The PDK used here is ASAP7 with modified .lib files: the timing, capacitance and power values were changed, while the .lef, .gds and wire RC files are unchanged. All results below are for the modified .lib, and differ from what the original PDK gives.

File: src/rtl/act_pkg.sv
// Shared definitions for the activation stream: mode encodings and the fixed-point 1.0 helper.
package act_pkg;

  typedef enum logic [1:0] {
    ACT_RELU    = 2'b00,
    ACT_RELU_D  = 2'b01,
    ACT_LEAKY   = 2'b10,
    ACT_LEAKY_D = 2'b11
  } act_mode_e;

  function automatic int unsigned act_one(input int unsigned frac);
    return 32'd1 << frac;
  endfunction

endpackage

File: src/rtl/act_lane.sv
// Single-lane activation function (combinational).
// Leaky modes are built only when ACT_LEAKY_EN is defined; otherwise mode[1] is ignored.
module act_lane
  import act_pkg::*;
#(
  parameter int NBITS      = 16,
  parameter int FRAC       = 8,
  parameter int LEAK_SHIFT = 3
) (
  input  logic [NBITS-1:0] x,
  input  logic [1:0]       mode,
  output logic [NBITS-1:0] y
);

  localparam logic [NBITS-1:0] ONE = NBITS'(act_one(FRAC));

  logic neg;
  assign neg = x[NBITS-1];

`ifdef ACT_LEAKY_EN
  localparam logic [NBITS-1:0] LEAK_ONE = NBITS'(act_one(FRAC - LEAK_SHIFT));

  // Arithmetic shift floors toward negative infinity, which is the intended leak rounding.
  logic [NBITS-1:0] x_leak;
  assign x_leak = $unsigned($signed(x) >>> LEAK_SHIFT);

  always_comb begin
    y = '0;
    case (mode)
      ACT_RELU:   y = neg ? '0 : x;
      ACT_RELU_D: y = neg ? '0 : ONE;
      ACT_LEAKY:  y = neg ? x_leak : x;
      default:    y = neg ? LEAK_ONE : ONE;
    endcase
  end
`else
  localparam int unused_leak_shift = LEAK_SHIFT;
  logic unused_mode_hi;
  assign unused_mode_hi = mode[1];

  always_comb begin
    y = '0;
    if (!neg) y = mode[0] ? ONE : x;
  end
`endif

endmodule

File: src/rtl/act_stream.sv
// Two-stage valid/ready activation pipeline with a saturating zero-output counter.
// Optional leaky modes are enabled by defining ACT_LEAKY_EN.
module act_stream
  import act_pkg::*;
#(
  parameter int NBITS      = 16,
  parameter int FRAC       = 8,
  parameter int LANES      = 4,
  parameter int LEAK_SHIFT = 3,
  parameter int CNTW       = 24
) (
  input  logic                   clk,
  input  logic                   rst_n,
  input  logic                   in_valid,
  output logic                   in_ready,
  input  logic [LANES*NBITS-1:0] in_data,
  input  logic [1:0]             in_mode,
  output logic                   out_valid,
  input  logic                   out_ready,
  output logic [LANES*NBITS-1:0] out_data,
  input  logic                   cnt_clr,
  output logic [CNTW-1:0]        zero_cnt
);

  localparam int W  = LANES * NBITS;
  localparam int ZW = $clog2(LANES + 1);

  logic           s1_v_q, s1_v_d;
  logic [W-1:0]   s1_data_q, s1_data_d;
  logic [1:0]     s1_mode_q, s1_mode_d;
  logic           s2_v_q, s2_v_d;
  logic [W-1:0]   s2_data_q, s2_data_d;
  logic [CNTW-1:0] zero_cnt_q, zero_cnt_d;

  logic           s1_adv, s2_adv, out_hs;
  logic [W-1:0]   lane_y;
  logic [LANES-1:0] lane_zero;
  logic [ZW-1:0]  zeros;
  logic [CNTW:0]  cnt_sum;

  assign s2_adv    = !s2_v_q || out_ready;
  assign s1_adv    = !s1_v_q || s2_adv;
  assign in_ready  = s1_adv;
  assign out_valid = s2_v_q;
  assign out_data  = s2_data_q;
  assign zero_cnt  = zero_cnt_q;
  assign out_hs    = s2_v_q && out_ready;

  generate
    for (genvar gi = 0; gi < LANES; gi++) begin : g_lane
      act_lane #(
        .NBITS      (NBITS),
        .FRAC       (FRAC),
        .LEAK_SHIFT (LEAK_SHIFT)
      ) u_lane (
        .x    (s1_data_q[gi*NBITS +: NBITS]),
        .mode (s1_mode_q),
        .y    (lane_y[gi*NBITS +: NBITS])
      );
      assign lane_zero[gi] = (s2_data_q[gi*NBITS +: NBITS] == '0);
    end
  endgenerate

  always_comb begin
    zeros = '0;
    for (int i = 0; i < LANES; i++) zeros = zeros + ZW'(lane_zero[i]);
  end

  assign cnt_sum = {1'b0, zero_cnt_q} + (CNTW+1)'(zeros);

  always_comb begin
    s1_v_d    = s1_v_q;
    s1_data_d = s1_data_q;
    s1_mode_d = s1_mode_q;
    s2_v_d    = s2_v_q;
    s2_data_d = s2_data_q;
    zero_cnt_d = zero_cnt_q;

    if (s1_adv) begin
      s1_v_d = in_valid;
      if (in_valid) begin
        s1_data_d = in_data;
        s1_mode_d = in_mode;
      end
    end

    if (s2_adv) begin
      s2_v_d = s1_v_q;
      if (s1_v_q) s2_data_d = lane_y;
    end

    // A clear that lands on a handshake keeps that beat's zeros rather than dropping them.
    if (cnt_clr)     zero_cnt_d = out_hs ? CNTW'(zeros) : '0;
    else if (out_hs) zero_cnt_d = cnt_sum[CNTW] ? '1 : cnt_sum[CNTW-1:0];
  end

  always_ff @(posedge clk or negedge rst_n) begin
    if (!rst_n) begin
      s1_v_q     <= 1'b0;
      s1_data_q  <= '0;
      s1_mode_q  <= '0;
      s2_v_q     <= 1'b0;
      s2_data_q  <= '0;
      zero_cnt_q <= '0;
    end else begin
      s1_v_q     <= s1_v_d;
      s1_data_q  <= s1_data_d;
      s1_mode_q  <= s1_mode_d;
      s2_v_q     <= s2_v_d;
      s2_data_q  <= s2_data_d;
      zero_cnt_q <= zero_cnt_d;
    end
  end

endmodule

File: config.mk
export PLATFORM = asap7
export DESIGN_NAME = act_stream
export DESIGN_NICKNAME = d
export VERILOG_FILES = /design/src/rtl/act_pkg.sv /design/src/rtl/act_lane.sv /design/src/rtl/act_stream.sv
export SDC_FILE = /design/constraint.sdc
export NUM_CORES = 1
export LEC_CHECK = 0
export BC_NLDM_LIB_FILES = /design/modified/asap7sc7p5t_AO_RVT_FF_nldm_211120.lib /design/modified/asap7sc7p5t_INVBUF_RVT_FF_nldm_220122.lib /design/modified/asap7sc7p5t_OA_RVT_FF_nldm_211120.lib /design/modified/asap7sc7p5t_SIMPLE_RVT_FF_nldm_211120.lib /design/modified/asap7sc7p5t_SEQ_RVT_FF_nldm_220123.lib
export BUFFER_PORTS_ARGS = -buffer_cell BUFx4_ASAP7_75t_R
export CORE_UTILIZATION = 45
export CORNER = BC
export DETAILED_ROUTE_END_ITERATION = 8
export GPL_ROUTABILITY_DRIVEN = 0
export PLACE_DENSITY_LB_ADDON = 0.1
export SLEW_MARGIN = 20
export SYNTH_ARGS = -nofsm -noshare
export SYNTH_HDL_FRONTEND = slang
export SYNTH_HIERARCHICAL = 1
export SYNTH_MINIMUM_KEEP_SIZE = 0
export SYNTH_SLANG_ARGS = --single-unit
File: constraint.sdc
# times in ps, capacitances in fF
create_clock -name clk -period 409 [get_ports clk]
set_input_delay 20.45 -clock clk [delete_from_list [all_inputs] [get_ports clk]]
set_output_delay 20.45 -clock clk [all_outputs]
set_load 1 [all_outputs]
File: asap7_excerpts/config.mk
# Excerpt of asap7/config.mk
# The design's config.mk overrides what is set with ?=.
export DONT_USE_CELLS          = *x1p*_ASAP7* *xp*_ASAP7*
export DONT_USE_CELLS          += SDF* ICG*
export MIN_ROUTING_LAYER       ?= M2
export MIN_CLK_ROUTING_LAYER   ?= M4
export MAX_ROUTING_LAYER       ?= M7
File: asap7_excerpts/tech.lef
# Excerpt of asap7/lef/asap7_tech_1x_201209.lef
LAYER M1
  TYPE ROUTING ;
  DIRECTION VERTICAL ;
  PITCH 0.036 ;
  WIDTH 0.018 ;
END M1
LAYER M2
  TYPE ROUTING ;
  DIRECTION HORIZONTAL ;
  WIDTH 0.018 ;
  PITCH 0.045 0.036 ;
END M2
LAYER M3
  TYPE ROUTING ;
  DIRECTION VERTICAL ;
  PITCH 0.036 ;
  WIDTH 0.018 ;
END M3
LAYER M4
  TYPE ROUTING ;
  DIRECTION HORIZONTAL ;
  PITCH 0.048 ;
  WIDTH 0.024 ;
END M4
LAYER M5
  TYPE ROUTING ;
  DIRECTION VERTICAL ;
  PITCH 0.048 ;
  WIDTH 0.024 ;
END M5
LAYER M6
  TYPE ROUTING ;
  DIRECTION HORIZONTAL ;
  PITCH 0.064 ;
  WIDTH 0.032 ;
END M6
LAYER M7
  TYPE ROUTING ;
  DIRECTION VERTICAL ;
  PITCH 0.064 ;
  WIDTH 0.032 ;
  TYPE ROUTING ;
  DIRECTION VERTICAL ;
END M7
# Excerpt of asap7/lef/asap7sc7p5t_28_R_1x_220121a.lef
SITE asap7sc7p5t
  CLASS CORE ;
  SIZE 0.054 BY 0.270 ;
END asap7sc7p5t
File: asap7_excerpts/setRC.tcl
# Excerpt of asap7/setRC.tcl
# Resistance in kohm and capacitance in fF, per um of wire. Final timing uses extracted values instead.
set_layer_rc -layer M2 -resistance 4.62311E-02 -capacitance 1.84542E-01
set_layer_rc -layer M3 -resistance 3.63251E-02 -capacitance 1.53955E-01
set_layer_rc -layer M4 -resistance 2.03083E-02 -capacitance 1.89434E-01
set_layer_rc -layer M5 -resistance 1.93005E-02 -capacitance 1.71593E-01
set_layer_rc -layer M6 -resistance 1.18619E-02 -capacitance 1.76146E-01
set_layer_rc -layer M7 -resistance 1.25311E-02 -capacitance 1.47030E-01
set_wire_rc -signal -resistance 3.23151E-02 -capacitance 1.73323E-01
set_wire_rc -clock -resistance 5.13971E-02 -capacitance 1.44549E-01
File: asap7_excerpts/modified/cells.lib
/* modified .lib (not the original values) */
/* An excerpt, not the whole library; the values are the modified ones that the flow read. Cells:
   for some kinds of gate, the type with the most total area after synthesis. Some cells of the
   worst setup path after layout are included. Some of that path's arcs have their delay table, with
   only the index points near the path's slews and loads. Where several tables fit an arc's edges,
   the slowest sets its delay; tables that set no delay on this path are left out. The other tables
   are samples, cut to their first index points. Units and nominal conditions, the same in each
   file, are given once. Other cells, attributes and tables are omitted. */
/* /design/modified/asap7sc7p5t_AO_RVT_FF_nldm_211120.lib (modified) */
library (asap7sc7p5t_AO_RVT_FF_nldm_211120) {
  delay_model : table_lookup;
  capacitive_load_unit (1,ff);
  leakage_power_unit : "1pW";
  time_unit : "1ps";
  voltage_unit : "1V";
  input_threshold_pct_fall : 50;
  input_threshold_pct_rise : 50;
  nom_voltage : 0.77;
  output_threshold_pct_fall : 50;
  output_threshold_pct_rise : 50;
  slew_lower_threshold_pct_fall : 10;
  slew_lower_threshold_pct_rise : 10;
  slew_upper_threshold_pct_fall : 90;
  slew_upper_threshold_pct_rise : 90;
  lu_table_template (delay_template_7x7_x1) {
    variable_1 : input_net_transition;
    variable_2 : total_output_net_capacitance;
  }
  power_lut_template (power_template_7x7_x1) {
    variable_1 : input_transition_time;
    variable_2 : total_output_net_capacitance;
  }
  cell (AO21x1_ASAP7_75t_R) {
    area : 0.08748;
    leakage_power () {
      value : 81.1949;
    }
    pin (Y) {
      direction : output;
      function : "(A1 * A2) + (B)";
      max_capacitance : 46.08;
      timing () {
        related_pin : "A2";
        timing_sense : positive_unate;
        timing_type : combinational;
        cell_rise (delay_template_7x7_x1) {
          index_1 ("5, 10");
          index_2 ("0.72, 1.44");
          values ( \
            "13.01, 15.3939", \
            "14.4617, 16.8423" \
          );
        }
      }
      internal_power () {
        related_pin : "B";
        when : "(!A1 * !A2)";
        rise_power (power_template_7x7_x1) {
          index_1 ("5, 10, 20");
          index_2 ("0.72, 1.44, 2.88");
          values ( \
            "0.0809659, 0.084775, 0.0880782", \
            "0.0770783, 0.0802126, 0.0836316", \
            "0.074802, 0.0776432, 0.0812539" \
          );
        }
      }
    }
    pin (A1) {
      direction : input;
      capacitance : 0.830811;
    }
    pin (A2) {
      direction : input;
      capacitance : 0.849792;
    }
    pin (B) {
      direction : input;
      capacitance : 0.85018;
    }
  }
}
/* /design/modified/asap7sc7p5t_INVBUF_RVT_FF_nldm_220122.lib (modified) */
library (asap7sc7p5t_INVBUF_RVT_FF_nldm_211120) {
  lu_table_template (delay_template_7x7_x1) {
    variable_1 : input_net_transition;
    variable_2 : total_output_net_capacitance;
  }
  cell (BUFx2_ASAP7_75t_R) {
    area : 0.0729;
    leakage_power () {
      value : 64.3642;
    }
    pin (Y) {
      direction : output;
      function : "A";
      max_capacitance : 92.16;
    }
    pin (A) {
      direction : input;
      capacitance : 0.536649;
    }
  }
  cell (BUFx3_ASAP7_75t_R) {
    area : 0.08748;
    pin (Y) {
      direction : output;
      function : "A";
      max_capacitance : 92.16;
      timing () {
        related_pin : "A";
        timing_sense : positive_unate;
        timing_type : combinational;
        cell_rise (delay_template_7x7_x1) {
          index_1 ("10, 20");
          index_2 ("2.88, 5.76");
          values ( \
            "15.6643, 18.7243", \
            "18.5447, 21.6181" \
          );
        }
      }
    }
    pin (A) {
      direction : input;
      capacitance : 0.644967;
    }
  }
  cell (INVx1_ASAP7_75t_R) {
    area : 0.04374;
    leakage_power () {
      value : 44.358;
    }
    pin (Y) {
      direction : output;
      function : "!A";
      max_capacitance : 46.08;
      timing () {
        related_pin : "A";
        timing_sense : negative_unate;
        timing_type : combinational;
        cell_rise (delay_template_7x7_x1) {
          index_1 ("10, 20, 40, 80");
          index_2 ("2.88, 5.76, 11.52");
          values ( \
            "8.43409, 13.5258, 23.6306", \
            "10.7698, 15.8642, 25.9368", \
            "14.3653, 20.5078, 30.7401", \
            "19.3369, 27.6062, 39.9946" \
          );
        }
      }
    }
    pin (A) {
      direction : input;
      capacitance : 0.834134;
    }
  }
}
/* /design/modified/asap7sc7p5t_OA_RVT_FF_nldm_211120.lib (modified) */
library (asap7sc7p5t_OA_RVT_FF_nldm_211120) {
  lu_table_template (delay_template_7x7_x1) {
    variable_1 : input_net_transition;
    variable_2 : total_output_net_capacitance;
  }
  cell (OA21x2_ASAP7_75t_R) {
    area : 0.10206;
    leakage_power () {
      value : 159.831;
    }
    pin (Y) {
      direction : output;
      function : "(A1 * B) + (A2 * B)";
      max_capacitance : 92.16;
      timing () {
        related_pin : "B";
        timing_sense : positive_unate;
        timing_type : combinational;
        when : "(A1 * !A2)";
        cell_rise (delay_template_7x7_x1) {
          index_1 ("5, 10");
          index_2 ("1.44, 2.88");
          values ( \
            "17.5182, 20.2732", \
            "18.5098, 21.263" \
          );
        }
      }
    }
    pin (A1) {
      direction : input;
      capacitance : 0.766763;
    }
    pin (A2) {
      direction : input;
      capacitance : 0.804128;
    }
    pin (B) {
      direction : input;
      capacitance : 0.789038;
    }
  }
}
/* /design/modified/asap7sc7p5t_SIMPLE_RVT_FF_nldm_211120.lib (modified) */
library (asap7sc7p5t_SIMPLE_RVT_FF_nldm_250407) {
  lu_table_template (delay_template_7x7) {
    variable_1 : input_net_transition;
    variable_2 : total_output_net_capacitance;
  }
  power_lut_template (power_template_7x7) {
    variable_1 : input_transition_time;
    variable_2 : total_output_net_capacitance;
  }
  cell (AND2x4_ASAP7_75t_R) {
    area : 0.1458;
    cell_leakage_power : 153.538;
    leakage_power () {
      value : 153.538;
    }
    pin (Y) {
      direction : output;
      function : "(A * B)";
      max_capacitance : 184.32;
    }
    pin (A) {
      direction : input;
      capacitance : 1.42165;
    }
    pin (B) {
      direction : input;
      capacitance : 1.37;
    }
  }
  cell (AND4x1_ASAP7_75t_R) {
    area : 0.10206;
    pin (Y) {
      direction : output;
      function : "(A * B * C * D)";
      max_capacitance : 46.08;
      timing () {
        related_pin : "B";
        timing_sense : positive_unate;
        timing_type : combinational;
        cell_rise (delay_template_7x7) {
          index_1 ("10, 20, 40, 80");
          index_2 ("0.72, 1.44");
          values ( \
            "22.7355, 25.8234", \
            "24.842, 27.9233", \
            "28.1614, 31.3314", \
            "33.1267, 36.3664" \
          );
        }
      }
    }
    pin (A) {
      direction : input;
      capacitance : 0.828563;
    }
    pin (B) {
      direction : input;
      capacitance : 0.773462;
    }
    pin (C) {
      direction : input;
      capacitance : 0.77126;
    }
    pin (D) {
      direction : input;
      capacitance : 0.793871;
    }
  }
  cell (FAx1_ASAP7_75t_R) {
    area : 0.20412;
    cell_leakage_power : 146.884;
    leakage_power () {
      value : 146.884;
    }
    pin (CON) {
      direction : output;
      function : "(!A * !B) + (!A * !CI) + (!B * !CI)";
      max_capacitance : 46.08;
      timing () {
        related_pin : "CI";
        timing_sense : negative_unate;
        timing_type : combinational;
        when : "(A * !B)";
        cell_fall (delay_template_7x7) {
          index_1 ("5, 10, 20, 40");
          index_2 ("1.44, 2.88");
          values ( \
            "12.2056, 17.3816", \
            "13.4872, 18.6876", \
            "16.1001, 21.3147", \
            "20.3783, 26.5075" \
          );
        }
      }
    }
    pin (SN) {
      direction : output;
      function : "(A * B * !CI) + (A * !B * CI) + (!A * B * CI) + (!A * !B * !CI)";
      max_capacitance : 46.08;
    }
    pin (A) {
      direction : input;
      capacitance : 2.41107;
    }
    pin (B) {
      direction : input;
      capacitance : 2.64554;
    }
    pin (CI) {
      direction : input;
      capacitance : 1.94852;
    }
  }
  cell (NAND2x1_ASAP7_75t_R) {
    area : 0.08748;
    cell_leakage_power : 75.2135;
    leakage_power () {
      value : 75.2135;
    }
    pin (Y) {
      direction : output;
      function : "(!A) + (!B)";
      max_capacitance : 46.08;
      timing () {
        related_pin : "A";
        timing_sense : negative_unate;
        timing_type : combinational;
        cell_rise (delay_template_7x7) {
          index_1 ("5, 10");
          index_2 ("0.72, 1.44");
          values ( \
            "6.2815, 7.90333", \
            "7.60912, 9.24064" \
          );
        }
      }
    }
    pin (A) {
      direction : input;
      capacitance : 1.31636;
    }
    pin (B) {
      direction : input;
      capacitance : 1.31827;
    }
  }
  cell (NOR2x1_ASAP7_75t_R) {
    area : 0.08748;
    cell_leakage_power : 50.0015;
    leakage_power () {
      value : 50.0015;
    }
    pin (Y) {
      direction : output;
      function : "(!A * !B)";
      max_capacitance : 46.08;
      timing () {
        related_pin : "A";
        timing_sense : negative_unate;
        timing_type : combinational;
        cell_rise (delay_template_7x7) {
          index_1 ("5, 10, 20");
          index_2 ("0.72, 1.44");
          values ( \
            "5.62883, 7.19599", \
            "6.63989, 8.25707", \
            "7.94246, 9.87059" \
          );
        }
      }
      internal_power () {
        related_pin : "B";
        rise_power (power_template_7x7) {
          index_1 ("5, 10, 20");
          index_2 ("0.72, 1.44, 2.88");
          values ( \
            "0.65271, 0.667794, 0.679926", \
            "0.635939, 0.648449, 0.664934", \
            "0.632976, 0.639323, 0.649836" \
          );
        }
      }
    }
    pin (A) {
      direction : input;
      capacitance : 1.01318;
    }
    pin (B) {
      direction : input;
      capacitance : 1.0269;
    }
  }
  cell (OR3x1_ASAP7_75t_R) {
    area : 0.08748;
    cell_leakage_power : 101.201;
    leakage_power () {
      value : 101.201;
    }
    pin (Y) {
      direction : output;
      function : "(A) + (B) + (C)";
      max_capacitance : 46.08;
      timing () {
        related_pin : "C";
        timing_sense : positive_unate;
        timing_type : combinational;
        cell_rise (delay_template_7x7) {
          index_1 ("20, 40, 80");
          index_2 ("0.72, 1.44");
          values ( \
            "13.5602, 15.5262", \
            "16.3765, 18.333", \
            "19.8797, 21.9034" \
          );
        }
      }
    }
    pin (A) {
      direction : input;
      capacitance : 0.666769;
    }
    pin (B) {
      direction : input;
      capacitance : 0.625451;
    }
    pin (C) {
      direction : input;
      capacitance : 0.659193;
    }
  }
  cell (TIELOx1_ASAP7_75t_R) {
    area : 0.04374;
    cell_leakage_power : 1.14819;
    leakage_power () {
      value : 1.14819;
    }
    pin (L) {
      direction : output;
      function : "0";
    }
  }
  cell (XNOR2x2_ASAP7_75t_R) {
    area : 0.16038;
    cell_leakage_power : 132.754;
    leakage_power () {
      value : 132.754;
    }
    pin (Y) {
      direction : output;
      function : "(A * B) + (!A * !B)";
      max_capacitance : 92.16;
      timing () {
        related_pin : "B";
        timing_sense : non_unate;
        timing_type : combinational;
        cell_rise (delay_template_7x7) {
          index_1 ("5, 10");
          index_2 ("1.44, 2.88, 5.76");
          values ( \
            "19.8748, 22.1024, 26.0832", \
            "21.313, 23.5338, 27.5194" \
          );
        }
      }
    }
    pin (A) {
      direction : input;
      capacitance : 1.14717;
    }
    pin (B) {
      direction : input;
      capacitance : 1.0752;
    }
  }
}
/* /design/modified/asap7sc7p5t_SEQ_RVT_FF_nldm_220123.lib (modified) */
library (asap7sc7p5t_SEQ_RVT_FF_nldm_220123) {
  lu_table_template (delay_template_7x7) {
    variable_1 : input_net_transition;
    variable_2 : total_output_net_capacitance;
  }
  power_lut_template (passive_power_template_7x1) {
    variable_1 : input_transition_time;
  }
  cell (DFFASRHQNx1_ASAP7_75t_R) {
    area : 0.37908;
    leakage_power () {
      value : 228.805;
    }
    pin (QN) {
      direction : output;
      function : "IQN";
      max_capacitance : 46.08;
      timing () {
        related_pin : "CLK";
        timing_sense : non_unate;
        timing_type : rising_edge;
        cell_rise (delay_template_7x7) {
          index_1 ("10, 20");
          index_2 ("0.72, 1.44, 2.88");
          values ( \
            "42.6895, 46.6211, 53.0951", \
            "45.6951, 49.6272, 56.1006" \
          );
        }
      }
    }
    pin (CLK) {
      direction : input;
      capacitance : 0.598751;
      internal_power () {
        when : "(!D * !RESETN * !SETN * !QN)";
        rise_power (passive_power_template_7x1) {
          index_1 ("5, 10");
          values ( \
            "0.277635, 0.273618" \
          );
        }
      }
    }
    pin (D) {
      direction : input;
      capacitance : 0.741881;
    }
    pin (RESETN) {
      direction : input;
      capacitance : 0.955462;
    }
    pin (SETN) {
      direction : input;
      capacitance : 1.38571;
    }
    ff (IQN,IQNN) {
      clear : "!SETN";
      clocked_on : "CLK";
      next_state : "!D";
      preset : "!RESETN";
    }
  }
}
# results with the modified .lib
# == Use of the excerpt's cells after synthesis ==
# synth_cells_by_type
cell,count,area_um2
DFFASRHQNx1,156,59.136
AO21x1,138,12.072
NOR2x1,137,11.985
INVx1,167,7.305
AND2x4,40,5.832
BUFx2,45,3.280
OR3x1,23,2.012
AND4x1,13,1.327
OA21x2,11,1.123
NAND2x1,11,0.962
XNOR2x2,3,0.481
FAx1,2,0.408
TIELOx1,4,0.175
other types (21),105,12.218
total,855,118.317

# == Cell delays on the worst setup path of the routed design ==
# Extracted parasitics: loads include the wires, and delays are computed at the effective capacitance, not at the whole load.
# layout_path_start
kind,reg2reg
launch_clock_arrival_ps,67.8
# layout_path_arcs
cell,pins,edges,wire_delay_in_ps,input_transition_ps,fanout,load_cap_fF,cell_delay_ps
DFFASRHQNx1,CLK -> QN,rise -> rise,0.0,15.4,2,1.76,49.6
AND4x1,B -> Y,rise -> rise,0.2,22.9,1,0.82,25.7
AND5x1,E -> Y,rise -> rise,0.1,11.7,1,1.45,34.4
AND3x1,A -> Y,rise -> rise,0.2,17.6,1,3.13,28.6
FAx1,A -> CON,rise -> fall,0.6,25.2,5,4.54,26.8
FAx1,CON -> SN,fall -> rise,0.0,45.6,2,1.60,19.8
INVx1,A -> Y,rise -> fall,0.1,35.0,3,3.24,12.4
AND2x2,A -> Y,fall -> fall,0.2,16.2,1,1.01,19.1
XNOR2x2,B -> Y,fall -> rise,0.1,6.7,2,2.99,22.6
FAx1,CI -> CON,rise -> fall,0.3,14.0,2,1.70,15.4
INVx1,A -> Y,fall -> rise,0.2,23.8,2,3.12,11.8
MAJx2,B -> Y,rise -> rise,0.1,16.0,3,3.18,21.2
BUFx3,A -> Y,rise -> rise,0.2,12.7,3,2.98,16.5
AND2x2,A -> Y,rise -> rise,0.2,10.0,6,6.05,24.1
OR3x1,C -> Y,rise -> rise,0.8,24.5,1,0.89,14.6
OA21x2,B -> Y,rise -> rise,0.1,9.0,1,1.01,17.5
AO21x1,A2 -> Y,rise -> rise,0.1,8.7,1,0.86,14.5
# layout_capture
t_arrival_ps,445.9
t_required_ps,459.9
slack_ps,14.0

# results with the modified .lib
==> metrics.txt <==
status=complete, but fails checks; failing checks=hold timing; Starting Density=45.8%; worst-path fanout max=6; Longest Clk Path Bufs=2; Worst Skew=8.93 ps; global-route wire length before repair=3950 um; clk sinks=155; PortBufs=159; clock latency on the worst-skew pair=70 ps; PnR Total Power=0.00145 W; Root Driver=BUFx4; GRT Overall Usage=9.16%; ANT nets after route=0; share of layout cells above drive strength 1=37.4%; Final Setup Violations=0; Diodes inserted=0; placed cell count=1,259; startpoint types=flop; arrival time worst endpoint=446 ps; Routed WL per cell=1.60 um; Setup CP Type=reg2reg; core box area=257 sq um; total of max-cap violations=0; vias=8,729; post-route setup slack=14.0 ps; CP cell instances=AND4x1 > AND5x1 > AND3x1 > FAx1 > INVx1 > AND2x2 > XNOR2x2 > FAx1 > INVx1 > MAJx2 > BUFx3 > AND2x2 > OR3x1 > OA21x2 > AO21x1; Max Fclk=2530 MHz; final hold vios=1; global route total overflow=0; unrepaired setup endpoints after global routing=no; worst path required time=460 ps; Syn Inst Count=851; Reg clk slew, reported paths=15 ps; drc violations=0; die area=330 sq um; Avg Cell Area, Syn=0.138 sq um; setup_tns=0 ps; Min-Delay Path Class=in2async; CTS tree=done; Tmin final=395 ps; Die Span Y=18.2 um; row count=59; num ports=161; Post-Layout Inst Area=163 sq um; DRT Wirelength=2400 um; largest net degree at the start of global routing=73; DP Area=142 sq um; Starting DRT DRC Count=215; DRT Pass-1 Iters=3; leakage=79.7 nW; Least-Margin Pin Slew=205 ps; reg-to-reg slack, setup=14 ps; final period utilization=96.6%; vias in the first global route=8,370; CP peak stage delay=50 ps; Max rail drop VDD=3.07 mV; yosys warns=36; Final Slew Violations=0; CP max-delay cell=DFFASRHQNx1; DP HPWL=1630 um; Setup WS pre-CTS=-0.721 ps; clock buffer count from CTS=17; synthesized area=118 sq um; Max-slew headroom=35.8%; worst hold slack=-0.0331 ps; P&R area growth vs syn=38.3%; final net count=1,444; via/cell ratio=5.81; crit path capture type=flop; H-tree Lvls=4; PD cells=8900 nW/um^2; Die Wd=18.2 um; fin cells=1,502
==> cell type report <==
cell class,instances,area (sq um)
clock buffers,19,3.54
clock inverters,13,1.52
fillers,1435,94.3
inverters,166,7.26
multi-input cells,475,47.1
flip-flops and latches,155,58.8
well taps,118,3.44
tie cells,159,6.95
repair buffers,397,34.3
==> report_power, final <==
part	total (W)	switching [W]	internal, W	leakage, nW
logic	0.000483	0.000254	0.000229	55.5
clock network	0.000465	0.000285	0.000180	3.87
registers	0.000502	0.0000706	0.000431	20.4
==> path summary, 6_finish.rpt <==
| kind | start | end | cells past startpoint |
|---|---|---|---|
| hold reg to reg | zero_cnt[17] | zero_cnt[17] | 1 |
| setup / recovery | out_data[9] | zero_cnt[1] | 15 |
| hold / removal | rst_n | s1_data_q[49] | 4 |
| max in group asynchronous | rst_n | out_data[15] | 4 |
| min in group clk | in_data[15] | s1_data_q[15] | 5 |
| setup reg to reg | out_data[9] | zero_cnt[1] | 15 |
==> cells in the final DEF, fill, tap and decap left out, types with 2 or more instances in the layout <==
| master | instances |
|---|---|
| BUFx2 | 208 |
| INVx1 | 166 |
| BUFx4 | 160 |
| DFFASRHQNx1 | 155 |
| TIEHIx1 | 155 |
| NOR2x1 | 136 |
| AO21x1 | 136 |
| AND2x4 | 41 |
| BUFx3 | 27 |
| OR3x1 | 23 |
| AND2x2 | 19 |
| AND3x1 | 17 |
| BUFx10 | 16 |
| AND4x1 | 13 |
| OA21x2 | 11 |
| OR4x1 | 11 |
| NAND2x1 | 11 |
| OR5x1 | 9 |
| OAI21x1 | 7 |
| OA211x2 | 6 |
| AND5x1 | 5 |
| BUFx6f | 5 |
| NOR3x1 | 4 |
| AOI211x1 | 4 |
| INVx6 | 4 |
| NOR2x2 | 4 |
| TIELOx1 | 4 |
| XNOR2x2 | 3 |
| AOI21x1 | 3 |
| INVx5 | 3 |
| INVx4 | 3 |
| MAJx2 | 2 |
| AO32x1 | 2 |
| FAx1 | 2 |
==> through the flow <==
stage                     hold slack [ps]  utilization [%]
after detailed placement             37.7             55.3
after floorplan                      1.69                -
final                             -0.0331             63.3
after global routing                 3.92             63.3
after global placement               37.9             55.3
after CTS                            3.44             63.2
==> flip-flops by register name, indices dropped and copies added (netlist names) <==
| signal | flops |
|---|---|
| s1_mode_q | 1 |
| out_data | 64 |
| out_valid | 1 |
| zero_cnt | 24 |
| s1_v_q | 1 |
| s1_data_q | 64 |
==> repair_timing <==
| action | in CTS | in global routing |
|---|---|---|
| setup buffers | 0 | 3 |
| hold buffers | 207 | 1 |
| pin swaps | 0 | 1 |
| setup endpoints to repair | 4 | 5 |
| endpoints found under the hold margin | 125 | 1 |
| resized for setup | 1 | 0 |
==> layer usage <==
layer	up-vias	global-route usage [%]	wire, um	part of all wire (%)
M3	421	18.6	1200	50
M7	-	0	0	0
M1	3550	-	-	-
M5	0	2.47	87	3.6
M2	4658	20.9	895	37
M4	100	2.97	218	9.1
M6	0	0	0	0
==> worst max-delay path: cells and delay by family (launching register included) <==
family / cells / cell delay (ps)
xor+xnor: 1 / 23
buf+inv: 3 / 41
compound gates: 2 / 32
simple gates: 6 / 146
flops: 1 / 50
fa+ha+maj: 3 / 83
(Power assumes the default switching activity.)
